## config.mk

```make
export PLATFORM = asap7
export DESIGN_NAME = seg_scan_ctrl
export DESIGN_NICKNAME = d
export VERILOG_FILES = /design/src/rtl/seg_pkg.sv /design/src/rtl/seg_decode.sv /design/src/rtl/seg_scan_ctrl.sv
export SDC_FILE = /design/constraint.sdc
export NUM_CORES = 1
export LEC_CHECK = 0
export ABC_CLOCK_PERIOD_IN_PS = 560
export BUFFER_PORTS_ARGS = -buffer_cell BUFx2_ASAP7_75t_R
export CAP_MARGIN = 20
export CORE_AREA = 1 1 10.9 11.1
export CORNER = WC
export CTS_CLUSTER_SIZE = 20
export DETAILED_ROUTE_END_ITERATION = 8
export DIE_AREA = 0 0 11.9 12.1
export GPL_ROUTABILITY_DRIVEN = 0
export HOLD_SLACK_MARGIN = 12.0
export PLACE_DENSITY = 0.77
export SYNTH_ARGS = -nofsm -noshare
export SYNTH_HDL_FRONTEND = slang
export SYNTH_HIERARCHICAL = 1
export SYNTH_MINIMUM_KEEP_SIZE = 0
export SYNTH_SLANG_ARGS = --single-unit
```

## constraint.sdc

```tcl
# times in ps, capacitances in fF
create_clock -name clk -period 560 [get_ports clk]
set_clock_uncertainty 20 [all_clocks]
set_input_delay 56 -clock clk [delete_from_list [all_inputs] [get_ports clk]]
set_output_delay 56 -clock clk [all_outputs]
set_load 5 [all_outputs]
```

## src/rtl/seg_pkg.sv

```systemverilog
// Shared types and constants for the multiplexed 7-segment scanner:
// scan states, blank code, segment bit order and the BCD glyph table.
package seg_pkg;

    typedef enum logic [1:0] {
        ST_IDLE  = 2'd0,
        ST_SCAN  = 2'd1,
        ST_BLANK = 2'd2
    } scan_state_t;

    localparam logic [3:0] BLANK_CODE = 4'hF;

    // Segment bit positions within the 7-bit pattern (a is the MSB).
    localparam int SEG_A = 6;
    localparam int SEG_B = 5;
    localparam int SEG_C = 4;
    localparam int SEG_D = 3;
    localparam int SEG_E = 2;
    localparam int SEG_F = 1;
    localparam int SEG_G = 0;

    // Entry n is the glyph for BCD digit n, pattern order a..g.
    localparam logic [9:0][6:0] GLYPH_TABLE = {
        7'b1111011,  // 9
        7'b1111111,  // 8
        7'b1110000,  // 7
        7'b1011111,  // 6
        7'b1011011,  // 5
        7'b0110011,  // 4
        7'b1111001,  // 3
        7'b1101101,  // 2
        7'b0110000,  // 1
        7'b1111110   // 0
    };

    function automatic logic [6:0] glyph(input logic [3:0] code);
        logic [6:0] pattern;
        pattern = 7'b0000000;
        if (code <= 4'd9) begin
            pattern = GLYPH_TABLE[code];
        end
        return pattern;
    endfunction

endpackage

```

## src/rtl/seg_decode.sv

```systemverilog
// Purely combinational BCD-to-7-segment decoder; codes 10-15 (including
// the blank code) turn every segment off.
module seg_decode
    import seg_pkg::*;
(
    input  logic [3:0] i_code,
    output logic [6:0] o_seg
);

    assign o_seg = glyph(i_code);

endmodule

```

## src/rtl/seg_scan_ctrl.sv

```systemverilog
// Multiplexed 7-segment scan controller with a frame-synchronous shadow
// register. Optional leading-zero suppression: define SEG_SCAN_LZ_BLANK_EN.
module seg_scan_ctrl
    import seg_pkg::*;
#(
    parameter int NUM_DIGITS   = 6,
    parameter int ON_CYCLES    = 40000,
    parameter int BLANK_CYCLES = 2000
) (
    input  logic                      clk,
    input  logic                      rst,
    input  logic                      en,
    input  logic                      upd_valid,
    input  logic [4*NUM_DIGITS-1:0]   upd_data,
    output logic                      upd_ready,
    output logic [NUM_DIGITS-1:0]     dig_en,
    output logic [6:0]                seg,
    output logic                      frame_done
);

    localparam int CNT_MAX = (ON_CYCLES > BLANK_CYCLES) ? ON_CYCLES : BLANK_CYCLES;
    localparam int CNT_W   = (CNT_MAX > 1) ? $clog2(CNT_MAX) : 1;
    localparam int IDX_W   = $clog2(NUM_DIGITS);

    localparam logic [IDX_W-1:0]      LAST_IDX = IDX_W'(NUM_DIGITS - 1);
    localparam logic [CNT_W-1:0]      ON_LAST  = CNT_W'(ON_CYCLES - 1);
    localparam logic [CNT_W-1:0]      BL_LAST  = CNT_W'(BLANK_CYCLES - 1);
    localparam logic [NUM_DIGITS-1:0] DIG_ONE  = NUM_DIGITS'(1);

    scan_state_t             r_state;
    logic [IDX_W-1:0]        r_idx;
    logic [CNT_W-1:0]        r_cnt;
    logic [NUM_DIGITS-1:0]   r_dig_en;
    logic [3:0]              r_code;
    logic                    r_frame_done;
    logic [4*NUM_DIGITS-1:0] r_shadow;

    scan_state_t             w_state_next;
    logic [IDX_W-1:0]        w_idx_next;
    logic [CNT_W-1:0]        w_cnt_next;
    logic [NUM_DIGITS-1:0]   w_dig_en_next;
    logic [3:0]              w_code_next;
    logic                    w_frame_done_next;
    logic                    w_accept;
    logic [4*NUM_DIGITS-1:0] w_shadow_next;
    logic [3:0]              w_digit     [NUM_DIGITS];
    logic [3:0]              w_disp_code [NUM_DIGITS];

    assign upd_ready  = (r_state == ST_IDLE) ||
                        ((r_state == ST_BLANK) && (r_idx == LAST_IDX));
    assign w_accept   = upd_valid && upd_ready;

    // Digit codes come from the value the shadow holds after this edge, so a
    // frame that starts on the accepting edge already shows the new contents.
    assign w_shadow_next = w_accept ? upd_data : r_shadow;

    genvar gi;
    generate
        for (gi = 0; gi < NUM_DIGITS; gi++) begin : g_digit
            assign w_digit[gi] = w_shadow_next[gi*4 +: 4];
        end
    endgenerate

`ifdef SEG_SCAN_LZ_BLANK_EN
    // Walk from the leftmost digit down; a digit is suppressed while it and
    // everything to its left is zero. Digit 0 always shows.
    always_comb begin
        logic zero_run;
        zero_run = 1'b1;
        for (int i = NUM_DIGITS - 1; i >= 0; i--) begin
            zero_run = zero_run && (w_digit[i] == 4'd0);
            w_disp_code[i] = (i != 0 && zero_run) ? BLANK_CODE : w_digit[i];
        end
    end
`else
    generate
        for (gi = 0; gi < NUM_DIGITS; gi++) begin : g_literal
            assign w_disp_code[gi] = w_digit[gi];
        end
    endgenerate
`endif

    always_comb begin
        w_state_next      = r_state;
        w_idx_next        = r_idx;
        w_cnt_next        = r_cnt;
        w_dig_en_next     = r_dig_en;
        w_code_next       = r_code;
        w_frame_done_next = 1'b0;

        if (!en) begin
            w_state_next  = ST_IDLE;
            w_idx_next    = '0;
            w_cnt_next    = '0;
            w_dig_en_next = '0;
            w_code_next   = BLANK_CODE;
        end else begin
            case (r_state)
                ST_IDLE: begin
                    w_state_next  = ST_SCAN;
                    w_idx_next    = '0;
                    w_cnt_next    = '0;
                    w_dig_en_next = DIG_ONE;
                    w_code_next   = w_disp_code[0];
                end
                ST_SCAN: begin
                    if (r_cnt == ON_LAST) begin
                        w_state_next  = ST_BLANK;
                        w_cnt_next    = '0;
                        w_dig_en_next = '0;
                        w_code_next   = BLANK_CODE;
                    end else begin
                        w_cnt_next = r_cnt + 1'b1;
                    end
                end
                ST_BLANK: begin
                    if (r_cnt == BL_LAST) begin
                        w_state_next = ST_SCAN;
                        w_cnt_next   = '0;
                        if (r_idx == LAST_IDX) begin
                            w_idx_next        = '0;
                            w_frame_done_next = 1'b1;
                        end else begin
                            w_idx_next = r_idx + 1'b1;
                        end
                        w_dig_en_next = DIG_ONE << w_idx_next;
                        w_code_next   = w_disp_code[w_idx_next];
                    end else begin
                        w_cnt_next = r_cnt + 1'b1;
                    end
                end
                default: begin
                    w_state_next  = ST_IDLE;
                    w_idx_next    = '0;
                    w_cnt_next    = '0;
                    w_dig_en_next = '0;
                    w_code_next   = BLANK_CODE;
                end
            endcase
        end
    end

    always_ff @(posedge clk or posedge rst) begin
        if (rst) begin
            r_state      <= ST_IDLE;
            r_idx        <= '0;
            r_cnt        <= '0;
            r_dig_en     <= '0;
            r_code       <= BLANK_CODE;
            r_frame_done <= 1'b0;
            r_shadow     <= '0;
        end else begin
            r_state      <= w_state_next;
            r_idx        <= w_idx_next;
            r_cnt        <= w_cnt_next;
            r_dig_en     <= w_dig_en_next;
            r_code       <= w_code_next;
            r_frame_done <= w_frame_done_next;
            r_shadow     <= w_shadow_next;
        end
    end

    assign dig_en     = r_dig_en;
    assign frame_done = r_frame_done;

    seg_decode u_decode (
        .i_code (r_code),
        .o_seg  (seg)
    );

endmodule

```

# Word-level counts from Yosys, hierarchy flattened
# Memory sizes are Yosys's and may differ from the RTL's.
# Cells that the tools add are included.
dict set report totals {
  reg_bits 56
  latch_bits 0
  ramBits 0
  rom_bits 112
  in_bits 28
  mem_count 1
}
dict set report op_classes {
  addsub 2
  mul 0
  div_mod_pow 0
  n_lt_le_gt_ge 3
  n_eq_ne 8
  shift 1
  n_mux 33
  n_bitwise 1
  n_reduce_logical 6
}
# name depth width rd rd_clocked_by_memory_dff write_ports line_no
set mem_list {}
lappend mem_list {{(no name shown)} 16 7 1 0 0 seg_pkg.sv:40} ;# pattern = GLYPH_TABLE[code];
# op n
set op_table {}
lappend op_table {{$mux W16} 3}
lappend op_table {{$pmux W16 S2} 1}
lappend op_table {{$mux W24} 1}
lappend op_table {{$mux W4} 5}
lappend op_table {{$mux W3} 6}
lappend op_table {{$mux W6} 3}
lappend op_table {{$pmux W6 S3} 1}
lappend op_table {{$add A16 B1 Y16 const B} 1}
lappend op_table {{$eq A16 B11 Y1 const B} 1}
lappend op_table {{$eq A16 B16 Y1 const B} 1}
lappend op_table {{$mux W7} 2}
lappend op_table {{$bmux W4 S3} 1}
lappend op_table {{$pmux W4 S3} 1}
lappend op_table {{$mux W2} 3}
lappend op_table {{$pmux W2 S3} 1}
lappend op_table {{$pmux W3 S2} 1}
lappend op_table {{$shl A1 B3 Y6 const A} 1}
lappend op_table {{$lt A4 B5 Y1 const B} 1}
lappend op_table {{$ge A4 B4 Y1 const B} 1}
lappend op_table {{$le A4 B4 Y1 const B} 1}
lappend op_table {{$mux W1} 4}
lappend op_table {{$not A3 Y4} 1}
lappend op_table {{$reduce_and A2 Y1} 2}
lappend op_table {{$add A3 B1 Y3 const B} 1}
lappend op_table {{other kinds (9)} 10}

# Longest topological paths before layout
# Gate-level depths: netlist (run 1).
dict set report depth {
  depth_word 12
  ltp_mapped 10
}

# Cells and area by module
# Netlist (run 1), hierarchy kept.
# mod n_inst cells_each area_each_um2
set modules_own_cells {}
lappend modules_own_cells {seg_scan_ctrl 1 308 44.323}
lappend modules_own_cells {seg_decode 1 27 2.770}

# Worst setup path after synthesis (run 1)
# Ideal clock, no wire load.
dict set report synth_timing {
  kind {register to register}
  from {register r_cnt[0]}
  to {register r_cnt[14]}
  arrival_time_ps 505.5
  required_ps 504.9
  slack_ps -0.6
  path_stages_with_launch 8
  path_buffers 0
  cell_sequence {DFFASRHQNx1 -> OR5x2 -> OR2x6 -> OR4x2 -> OR3x1 -> OR2x4 -> NAND2x1 -> AND3x2}
}
dict set report synth_via {
  elab_chain_cells 4
  word_cells_on_any_way 7
  classes_between {1 x add/sub; 2 x eq/ne; 4 x mux}
}
# item line_no
set synth_rtl {}
lappend synth_rtl {{from (decl)} seg_scan_ctrl.sv:32} ;# logic [CNT_W-1:0] r_cnt;
lappend synth_rtl {{from (signal assigned)} seg_scan_ctrl.sv:155} ;# r_cnt <= w_cnt_next;
lappend synth_rtl {{$add A16 B1 Y16 (tied with other cells)} {seg_scan_ctrl.sv:113, seg_scan_ctrl.sv:129}}
lappend synth_rtl {{$mux W16, on equally long branches} {seg_scan_ctrl.sv:117, seg_scan_ctrl.sv:107}}
lappend synth_rtl {{$pmux W16 S2 *} seg_scan_ctrl.sv:98} ;# case (r_state)
lappend synth_rtl {{$mux W16 *} seg_scan_ctrl.sv:91} ;# if (!en) begin
lappend synth_rtl {{via w_cnt_next[14]} seg_scan_ctrl.sv:40} ;# logic [CNT_W-1:0] w_cnt_next;
# The timed path passes the listed nets; every way through them passes the cells marked *.
# A chain may end at the register's enable or synchronous reset.

# Final worst setup path (run 1)
# Same ends and word-level chain as after synthesis.

==> results of run 1 <==
[cell usage in the layout (no fill, tap or decap), types with 3 or more instances in the layout]
master / n
BUFx2_ASAP7_75t_R: 119
OAI21x1_ASAP7_75t_R: 9
AO221x1_ASAP7_75t_R: 3
OR4x1_ASAP7_75t_R: 4
AND5x1_ASAP7_75t_R: 4
DFFASRHQNx1_ASAP7_75t_R: 56
OR5x1_ASAP7_75t_R: 3
OA211x2_ASAP7_75t_R: 7
AND3x2_ASAP7_75t_R: 3
OA31x2_ASAP7_75t_R: 3
AND4x1_ASAP7_75t_R: 7
NAND2x1_ASAP7_75t_R: 19
INVx1_ASAP7_75t_R: 43
AO32x1_ASAP7_75t_R: 4
NOR2x1_ASAP7_75t_R: 11
AND3x1_ASAP7_75t_R: 25
OR3x1_ASAP7_75t_R: 16
AND2x2_ASAP7_75t_R: 17
OR2x2_ASAP7_75t_R: 5
OA21x2_ASAP7_75t_R: 17
TIEHIx1_ASAP7_75t_R: 56
AO21x1_ASAP7_75t_R: 29
[stage by stage]
step	TNS, ps	instance area, µm²	hold WS (ps)	power, mW
global placement	0	54.5	71.7	0.163
CTS	0	58.1	12.4	0.208
detailed placement	0	54.5	71.0	0.164
finish	0	58.8	18.5	0.210
floorplan	-0.591	49.5	44.8	0.156
global route	-0.527	58.8	12.0	0.217
[power groups by stage]
stage	Clock [mW]	Combinational, mW	Sequential (mW)
after floorplan	0	0.0646	0.0917
after global placement	0	0.0713	0.0921
after detailed placement	0	0.0722	0.0923
after CTS	0.0425	0.0759	0.0900
after global routing	0.0454	0.0811	0.0907
final	0.0419	0.0776	0.0900
[worst reg2reg max path, delay by kind of cell (launching register included)]
family	cells	stage delay, ps
flip-flops	1	107
AND/OR/NAND/NOR	7	403
[kinds of logic (layout without fill, tap and decap cells)]
kind of cell / count (synthesis) / in the layout
AO/OA/AOI/OAI: 83 / 83
flip-flops: 56 / 56
AND/OR/NAND/NOR: 122 / 122
other: 1 / 56
XOR/XNOR: 5 / 5
buffers and inverters: 68 / 167
[registers in the layout (all words and copies together), names as in the netlist]
signal	count
dig_en	6
frame_done	1
r_cnt	16
r_code	4
r_idx	3
r_shadow	24
r_state	2
[how the worst max path moves through the flow]
stage,start,slack [ps],to,cells past startpoint
after floorplan,r_cnt[0],-0.6,r_cnt[14],7
after global placement,r_cnt[4],20,r_cnt[14],7
after detailed placement,r_cnt[4],14,r_cnt[14],7
after CTS,r_cnt[4],9,r_cnt[15],7
after global routing,r_cnt[0],-0.5,r_cnt[14],7
final,r_cnt[0],12,r_cnt[14],7
[cell type report]
type / count / area [µm²] / area share [%]
clock buffer: 7 / 0.612 / 1.04
clock inverter: 1 / 0.0875 / 0.149
inverter: 45 / 2.00 / 3.40
multi-input combinational: 210 / 21.9 / 37.2
sequential: 56 / 21.2 / 36.1
tap: 74 / 2.16 / 3.67
tie: 56 / 2.45 / 4.16
timing repair buffer: 114 / 8.38 / 14.3
[layer usage]
| layer | vias to the layer above | part of all wire [%] | GRT usage, % | routed length, µm |
|---|---|---|---|---|
| M7 | - | 0 | 0 | 0 |
| M6 | 0 | 0 | 0 | 0 |
| M5 | 0 | 3.5 | 2.50 | 33 |
| M4 | 29 | 10 | 2.68 | 99 |
| M3 | 229 | 49 | 16.1 | 467 |
| M2 | 1989 | 36 | 18.8 | 343 |
| M1 | 1397 | - | - | - |
[what timing repair did]
| action | in CTS | in global routing |
|---|---|---|
| setup buffers | 0 | 2 |
| hold buffers | 39 | 8 |
| endpoints found under the setup margin | 0 | 3 |
| hold endpoints to repair | 50 | 8 |
==> flow_summary.json, run 1 <==
{
  "rows": 37,
  "path_cells": "OR5x2 -> OR2x6 -> OR4x2 -> OR3x1 -> OR2x4 -> NAND2x1 -> AND3x2",
  "synth_top_cells_by_area": "DFFASRHQNx1_ASAP7_75t_R 45%, AO21x1_ASAP7_75t_R 5.4%, AND3x1_ASAP7_75t_R 4.6%",
  "clockBufferDepth": 2,
  "synthXorXnorAreaFrac_pct": 1.73,
  "pwr-share-seq_pct": 43.0,
  "post_synthesis_share_of_cell_area_spent_on_full_adders_half_adders_and_majority_gates_pct": 0,
  "via_count": 3644,
  "grt_overflow_total": 0,
  "timing.final.ws_setup_ps": 11.6,
  "dieWidth_um": 11.9,
  "synth.lib_cells_used.distinct": 41,
  "dpl.hpwl_um": 692,
  "slew_viol_final": 0,
  "synthMostInstantiatedCell": "DFFASRHQNx1_ASAP7_75t_R",
  "cellLeakagePower_nw": 603,
  "synth_top_area_share_pct": 45.1,
  "synthTopCellsByCount": "56 x DFFASRHQNx1_ASAP7_75t_R, 44 x INVx1_ASAP7_75t_R, 29 x AO21x1_ASAP7_75t_R, 25 x AND3x1_ASAP7_75t_R, 19 x NAND2x1_ASAP7_75t_R",
  "syn_to_final_growth_pct": 24.9,
  "drv.max_cap_violation_count": 0,
  "synth_simple_gate_area_share_pct": 24.5,
  "r2r_start": "r_cnt[0]",
  "num_io_pins": 43,
  "clk_transition_reported_paths_ps": 76,
  "detail_route.vias_per_cell": 6.47,
  "yosys.area.top_type": "DFFASRHQNx1_ASAP7_75t_R",
  "cts-buffers-inserted": 5,
  "numClockSinks": 56,
  "floorplan.die_area_um2": 144,
  "async_reset_ff_share_pct": 100,
  "worstSetupPathType": "reg2reg",
  "floorplan.die.height_um": 12.1,
  "critical-path-max-stage-delay_ps": 107,
  "synthFlopType": "DFFASRHQNx1_ASAP7_75t_R",
  "maximum_number_of_pins_on_one_net_before_global_route_repair": 26,
  "dominant_combinational_cell_family_by_area_after_synthesis": "simple AND/OR/NAND/NOR gates",
  "ys_ff_latch": 56,
  "n_fill_cell": 510,
  "cts-htree-levels": 2,
  "worst_slew_pin_slew_ps": 183,
  "placed_cells": 506,
  "grt_util_all_layers_pct": 8.13,
  "hold_start": "upd_data[10]",
  "cts-resized-gates": 0,
  "fin_cells": 563,
  "initial_utilization_pct": 48.0,
  "holdPathStages": 4,
  "critical_path_peak_fanout": 5,
  "max_freq_mhz": 1820,
  "critical_path.reg2reg.endpoint": "r_cnt[14]",
  "synth_cells": 335,
  "cell_internal_pwr_mw": 0.136,
  "crit_path_top_delay_cell": "DFFASRHQNx1_ASAP7_75t_R",
  "antenna_cells_inserted": 0,
  "synth.yosys.warnings": 33,
  "drt_drc_violations_left": 0,
  "syn-cell-area_um2": 47.1,
  "synth_compound_area_share_pct": 20.3,
  "cp_top_family": "simple AND/OR/NAND/NOR gates",
  "layout.nets": 516,
  "clk-insertion-delay-late_ps": 91,
  "power_switching_share_pct": 35.0,
  "dp_slack_ps": 13.6,
  "tritoncts": "built",
  "finalHoldViolCount": 0,
  "std_cell_core_area_um2": 98.2,
  "reg2reg_slack_ps": 12,
  "detailed_routing_iterations_pass_1": 4,
  "worst_r2r_path_depth": 7,
  "finish.utilization_pct": 59.9,
  "kind_of_launch_point_of_the_worst_setup_path": "flop",
  "io_buffers": 42,
  "grt_setup_unrepaired": "true",
  "detailedRoute.firstIterationViolations": 95,
  "setup_viols_final": 0,
  "pwr_density_cell_mw_per_mm2": 3560,
  "worst_relative_slew_slack_pct": 42.9,
  "worstPathBufferInverterCount": 0,
  "critPathArrivalTime_ps": 598,
  "min_period_over_period_pct": 97.9,
  "min_delay_worst_endpoint": "r_shadow[10]",
  "worst_ep_required_time_ps": 610,
  "vias_in_the_first_global_route": 3296,
  "avgSynthCellArea_um2": 0.141,
  "run_status": "completed",
  "hold_path.class": "in2reg",
  "power.share.clock_pct": 20.0,
  "ant_nets": 0,
  "p_comb_share_pct": 37.0,
  "totalWireLength_um": 944,
  "irDropWorstVdd_mv": 1.51,
  "critPathCaptureType": "flop",
  "clock_tree.root_cell": "BUFx2_ASAP7_75t_R",
  "p_sw_mw": 0.0733,
  "synth_sequential_area_ratio_pct": 45.1,
  "drt-wirelength-per-cell_um": 1.68,
  "grt_first_pass_wirelength_um": 1520,
  "layout_min_cycle_time_ps": 548,
  "layout-drive-gt1-share_pct": 39.3
}
No activity file was read; power rests on OpenSTA's default activity.
==> run 2, diff against run 1 <==
- CORE_AREA: 1 1 10.9 11.1 -> 1 1 11 11.2
- DIE_AREA: 0 0 11.9 12.1 -> 0 0 12 12.2
- PLACE_DENSITY: 0.77 -> 0.75
==> flow_summary.json, run 2 (synthesis gave the netlist of run 1 again) <==
{
  "grt_setup_unrepaired": "true",
  "drt_drc_violations_left": 0,
  "crit_path_top_delay_cell": "DFFASRHQNx1_ASAP7_75t_R",
  "rows": 37,
  "tritoncts": "built",
  "initial_utilization_pct": 47.4,
  "slew_viol_final": 0,
  "clockBufferDepth": 2,
  "pwr_density_cell_mw_per_mm2": 3580,
  "cp_top_family": "simple AND/OR/NAND/NOR gates",
  "floorplan.die_area_um2": 146,
  "m2Wirelength_um": 345,
  "grt_overflow_total": 0,
  "detail_route.vias_per_cell": 6.47,
  "drv.max_cap_violation_count": 0,
  "detailed_routing_iterations_pass_1": 4,
  "kind_of_launch_point_of_the_worst_setup_path": "flop",
  "placed_cells": 510,
  "floorplan.die.height_um": 12.2,
  "wl_m4_um": 81,
  "finish.utilization_pct": 59.2,
  "dpl.hpwl_um": 697,
  "critical_path_peak_fanout": 5,
  "clk-insertion-delay-late_ps": 91,
  "critPathCaptureType": "flop",
  "maximum_number_of_pins_on_one_net_before_global_route_repair": 41,
  "layout-drive-gt1-share_pct": 39.1,
  "numClockSinks": 56,
  "finalHoldViolCount": 0,
  "ant_nets": 0,
  "dieWidth_um": 12,
  "worst_ep_required_time_ps": 605,
  "report.power.total_mw": 0.210,
  "hold_path.class": "in2reg",
  "io_buffers": 42,
  "max_freq_mhz": 1810,
  "grt_first_pass_wirelength_um": 1540,
  "detailedRoute.firstIterationViolations": 93,
  "path_cells": "OR5x2 -> OR2x6 -> OR4x2 -> OR3x1 -> OR3x1 -> XNOR2x1 -> AND2x4",
  "cts-htree-levels": 2,
  "drt-wirelength-per-cell_um": 1.65,
  "top_signal_layer_used": "M5",
  "min_period_over_period_pct": 98.4,
  "largest_reg_flops": 24,
  "cellLeakagePower_nw": 604,
  "run_status": "completed",
  "worstSetupPathType": "reg2reg",
  "worstPathBufferInverterCount": 0,
  "worst_relative_slew_slack_pct": 43.0,
  "fin_cells": 562,
  "route.m3.wl_um": 461,
  "num_io_pins": 43,
  "syn_to_final_growth_pct": 24.7,
  "clk_transition_reported_paths_ps": 80,
  "irDropWorstVdd_mv": 1.69,
  "totalWireLength_um": 927,
  "grt_util_all_layers_pct": 7.91,
  "crit_top_cell": "OR3x1_ASAP7_75t_R",
  "layout.nets": 515,
  "std_cell_core_area_um2": 99.3,
  "via_count": 3635,
  "worst_slew_pin_slew_ps": 182,
  "critPathArrivalTime_ps": 596,
  "layout.cells.most_common": "BUFx2_ASAP7_75t_R",
  "clock_tree.root_cell": "BUFx2_ASAP7_75t_R",
  "critical-path-max-stage-delay_ps": 107,
  "reg2reg_slack_ps": 9,
  "largest_register": "r_shadow",
  "vias_in_the_first_global_route": 3466,
  "antenna_cells_inserted": 0,
  "most-common-layout-cells": "117 x BUFx2_ASAP7_75t_R, 56 x DFFASRHQNx1_ASAP7_75t_R, 56 x TIEHIx1_ASAP7_75t_R, 43 x INVx1_ASAP7_75t_R, 29 x AO21x1_ASAP7_75t_R",
  "cts-buffers-inserted": 5,
  "layout_min_cycle_time_ps": 551,
  "setup_viols_final": 0
}
-- run 2: layer usage --
| metal | vias up | global-route usage, % |
|---|---|---|
| M1 | 1395 | - |
| M2 | 1975 | 17.7 |
| M3 | 233 | 16.6 |
| M4 | 32 | 1.66 |
| M5 | 0 | 2.67 |
| M6 | 0 | 0 |
| M7 | - | 0 |
-- run 2: worst min-delay path, cell delays in order --
cell	delay, ps
BUFx2_ASAP7_75t_R	23
BUFx2_ASAP7_75t_R	26
BUFx2_ASAP7_75t_R	27
AO21x1_ASAP7_75t_R	34
-- run 2: cell type report --
class | count | area (µm²)
clock buffer | 6 | 0.569
clock inverter | 2 | 0.160
inverter | 45 | 2.01
tie | 56 | 2.45
timing repair buffer | 113 | 8.25
fill | 529 | 40.5
multi-input combinational | 210 | 21.9
sequential | 56 | 21.2
tap | 74 | 2.16
-- run 2: timing repair --
item	4_1_cts	5_1_grt
gates resized for setup	0	1
hold buffers	42	1
endpoints found under the setup margin	0	18
setup buffers	0	1
endpoints found under the hold margin	67	1
-- run 2: per-stage QoR --
stage	hold WS, ps	setup WS [ps]	area (µm²)	setup TNS (ps)
after floorplan	44.8	-0.591	49.5	-0.591
after global placement	71.9	20.3	54.8	0
after detailed placement	72.0	16.8	54.8	0
after CTS	12.6	4.39	58.6	0
after global routing	12.1	-1.97	58.7	-1.97
final	15.5	8.77	58.7	0
-- run 2: final timing paths --
kind	from	end	cells past startpoint
setup / recovery	r_cnt[3]	r_cnt[15]	7
hold / removal	upd_data[17]	r_shadow[17]	4
setup reg to reg	r_cnt[3]	r_cnt[15]	7
hold reg to reg	dig_en[4]	dig_en[4]	1
max in group asynchronous	rst	r_shadow[18]	5
min in group asynchronous	rst	r_idx[0]	4
-- run 2: power by group --
part,switching (mW),total [mW],internal [mW]
Combinational,0.0400,0.0765,0.0361
Sequential,0.00505,0.0903,0.0851
Clock,0.0289,0.0435,0.0146
==> run 3, diff against run 2 <==
- CORE_AREA: 1 1 11 11.2 -> 1 1 10.6 10.8
- DIE_AREA: 0 0 12 12.2 -> 0 0 11.6 11.8
- PLACE_DENSITY: 0.75 -> 0.8
==> flow_summary.json, run 3 (synthesis gave the netlist of run 1 again) <==
{
  "path_cells": "OR5x2 -> OR2x6 -> OR4x2 -> OR3x1 -> OR2x4 -> NAND2x1 -> AND3x2",
  "max_freq_mhz": 1830,
  "route.m3.wl_um": 488,
  "clk_transition_reported_paths_ps": 80,
  "dpl.hpwl_um": 704,
  "num_io_pins": 43,
  "rows": 36,
  "cts-htree-levels": 2,
  "p_comb_share_pct": 35.6,
  "most-common-layout-cells": "118 x BUFx2_ASAP7_75t_R, 56 x DFFASRHQNx1_ASAP7_75t_R, 56 x TIEHIx1_ASAP7_75t_R, 43 x INVx1_ASAP7_75t_R, 28 x AO21x1_ASAP7_75t_R",
  "vias_in_the_first_global_route": 3369,
  "io_buffers": 42,
  "n_fill_cell": 490,
  "detailed_routing_iterations_pass_1": 4,
  "floorplan.die.height_um": 11.8,
  "report.power.total_mw": 0.215,
  "clock_tree.root_cell": "BUFx2_ASAP7_75t_R",
  "cell_internal_pwr_mw": 0.140,
  "syn_to_final_growth_pct": 25.0,
  "worst_relative_slew_slack_pct": 27.0,
  "critical-path-max-stage-delay_ps": 108,
  "tritoncts": "built",
  "layout_min_cycle_time_ps": 546,
  "run_status": "completed",
  "antenna_cells_inserted": 0,
  "cellLeakagePower_nw": 609,
  "grt_setup_unrepaired": "false",
  "worstSetupPathType": "reg2reg",
  "setup_viols_final": 0,
  "pwr-share-seq_pct": 42.0,
  "critPathCaptureType": "flop",
  "drt-wirelength-per-cell_um": 1.70,
  "wl_m4_um": 102,
  "post_dp_cell_area_um2": 54.8,
  "maximum_number_of_pins_on_one_net_before_global_route_repair": 34,
  "largest_reg_flops": 24,
  "grt_util_all_layers_pct": 8.80,
  "drt_drc_violations_left": 0,
  "slew_viol_final": 0,
  "dieWidth_um": 11.6,
  "initial_utilization_pct": 50.7,
  "via_count": 3623,
  "min_period_over_period_pct": 97.5,
  "detailedRoute.firstIterationViolations": 75,
  "clockBufferDepth": 2,
  "layout.nets": 516,
  "layout-drive-gt1-share_pct": 39.5,
  "cts-buffers-inserted": 5,
  "floorplan.die_area_um2": 137,
  "crit_path_top_delay_cell": "DFFASRHQNx1_ASAP7_75t_R",
  "worst_ep_required_time_ps": 604,
  "grt_first_pass_wirelength_um": 1580,
  "kind_of_launch_point_of_the_worst_setup_path": "flop",
  "power.share.clock_pct": 22.3,
  "layout.cells.most_common": "BUFx2_ASAP7_75t_R",
  "finalHoldViolCount": 0,
  "std_cell_core_area_um2": 92.9,
  "m2Wirelength_um": 332,
  "hold_path.class": "in2reg",
  "p_sw_mw": 0.0746,
  "irDropWorstVdd_mv": 1.48,
  "numClockSinks": 56,
  "power_switching_share_pct": 34.7,
  "critical_path_peak_fanout": 4,
  "drv.max_cap_violation_count": 0,
  "pwr_density_cell_mw_per_mm2": 3660,
  "worst_slew_pin_slew_ps": 233,
  "clk-insertion-delay-late_ps": 90,
  "critPathArrivalTime_ps": 590,
  "largest_register": "r_shadow",
  "detail_route.vias_per_cell": 6.46,
  "finalInstanceArea_um2": 58.9,
  "totalWireLength_um": 952,
  "ant_nets": 0,
  "grt_overflow_total": 0
}
## run 3: cell types whose count changed in the layout (fill, tap and decap cells not counted)
cell,delta
BUFx8_ASAP7_75t_R,+1
INVx2_ASAP7_75t_R,+1
BUFx2_ASAP7_75t_R,+1
INVx6_ASAP7_75t_R,+1
INVx3_ASAP7_75t_R,-2
AO21x2_ASAP7_75t_R,+1
INVx4_ASAP7_75t_R,-1
AO21x1_ASAP7_75t_R,-1
## run 3: critical path, delay by kind of cell (launching register included)
family | cells | cell delay, ps
simple gates | 7 | 395
flops | 1 | 108
## run 3: path summary, 6_finish.rpt
kind	start	end	slack (ps)	depth (start not counted)
max	r_cnt[4]	r_cnt[14]	14	7
min	upd_data[19]	r_shadow[19]	16	4
max reg2reg	r_cnt[4]	r_cnt[14]	14	7
min reg2reg	dig_en[4]	dig_en[4]	70	1
max in group asynchronous	rst	dig_en[4]	336	4
min in group asynchronous	rst	r_shadow[1]	16	3
## run 3: metal layers
layer | global-route usage (%) | share of wire (%)
M2 | 20.2 | 35
M3 | 18.3 | 51
M4 | 1.98 | 11
M5 | 2.54 | 3.0
M6 | 0 | 0
M7 | 0 | 0
## run 3: final cells by class
type | count | area, µm² | share of cell area [%]
clock inverter | 1 | 0.117 | 0.198
multi-input combinational | 210 | 21.9 | 37.2
timing repair buffer | 114 | 8.33 | 14.1
tap | 72 | 2.10 | 3.57
clock buffer | 7 | 0.744 | 1.26
inverter | 45 | 2.00 | 3.39
sequential | 56 | 21.2 | 36.1
tie | 56 | 2.45 | 4.16
## run 3: power groups by stage
stage / sequential (mW) / clock (mW) / combinational, mW
after CTS: 0.0905 / 0.0484 / 0.0755
final: 0.0905 / 0.0481 / 0.0767
after detailed placement: 0.0927 / 0 / 0.0718
after global placement: 0.0925 / 0 / 0.0706
after global routing: 0.0913 / 0.0506 / 0.0804
after floorplan: 0.0917 / 0 / 0.0646
## run 3: per-stage QoR
step	worst slack [ps]	utilization [%]	setup TNS, ps	hold slack, ps	std cells
floorplan	-0.591	-	-0.591	44.8	390
global placement	21.2	59.0	0	71.8	509
detailed placement	11.6	59.0	0	69.7	509
CTS	1.18	63.0	0	12.5	557
global route	1.83	63.4	0	12.3	561
finish	13.8	63.4	0	16.0	561
## run 3: timing repair
action,in CTS,in global routing
setup buffers,1,1
pin swaps,1,3
hold endpoints to repair,55,3
gates resized for setup,1,1
endpoints found under the setup margin,1,3
hold buffers,39,3
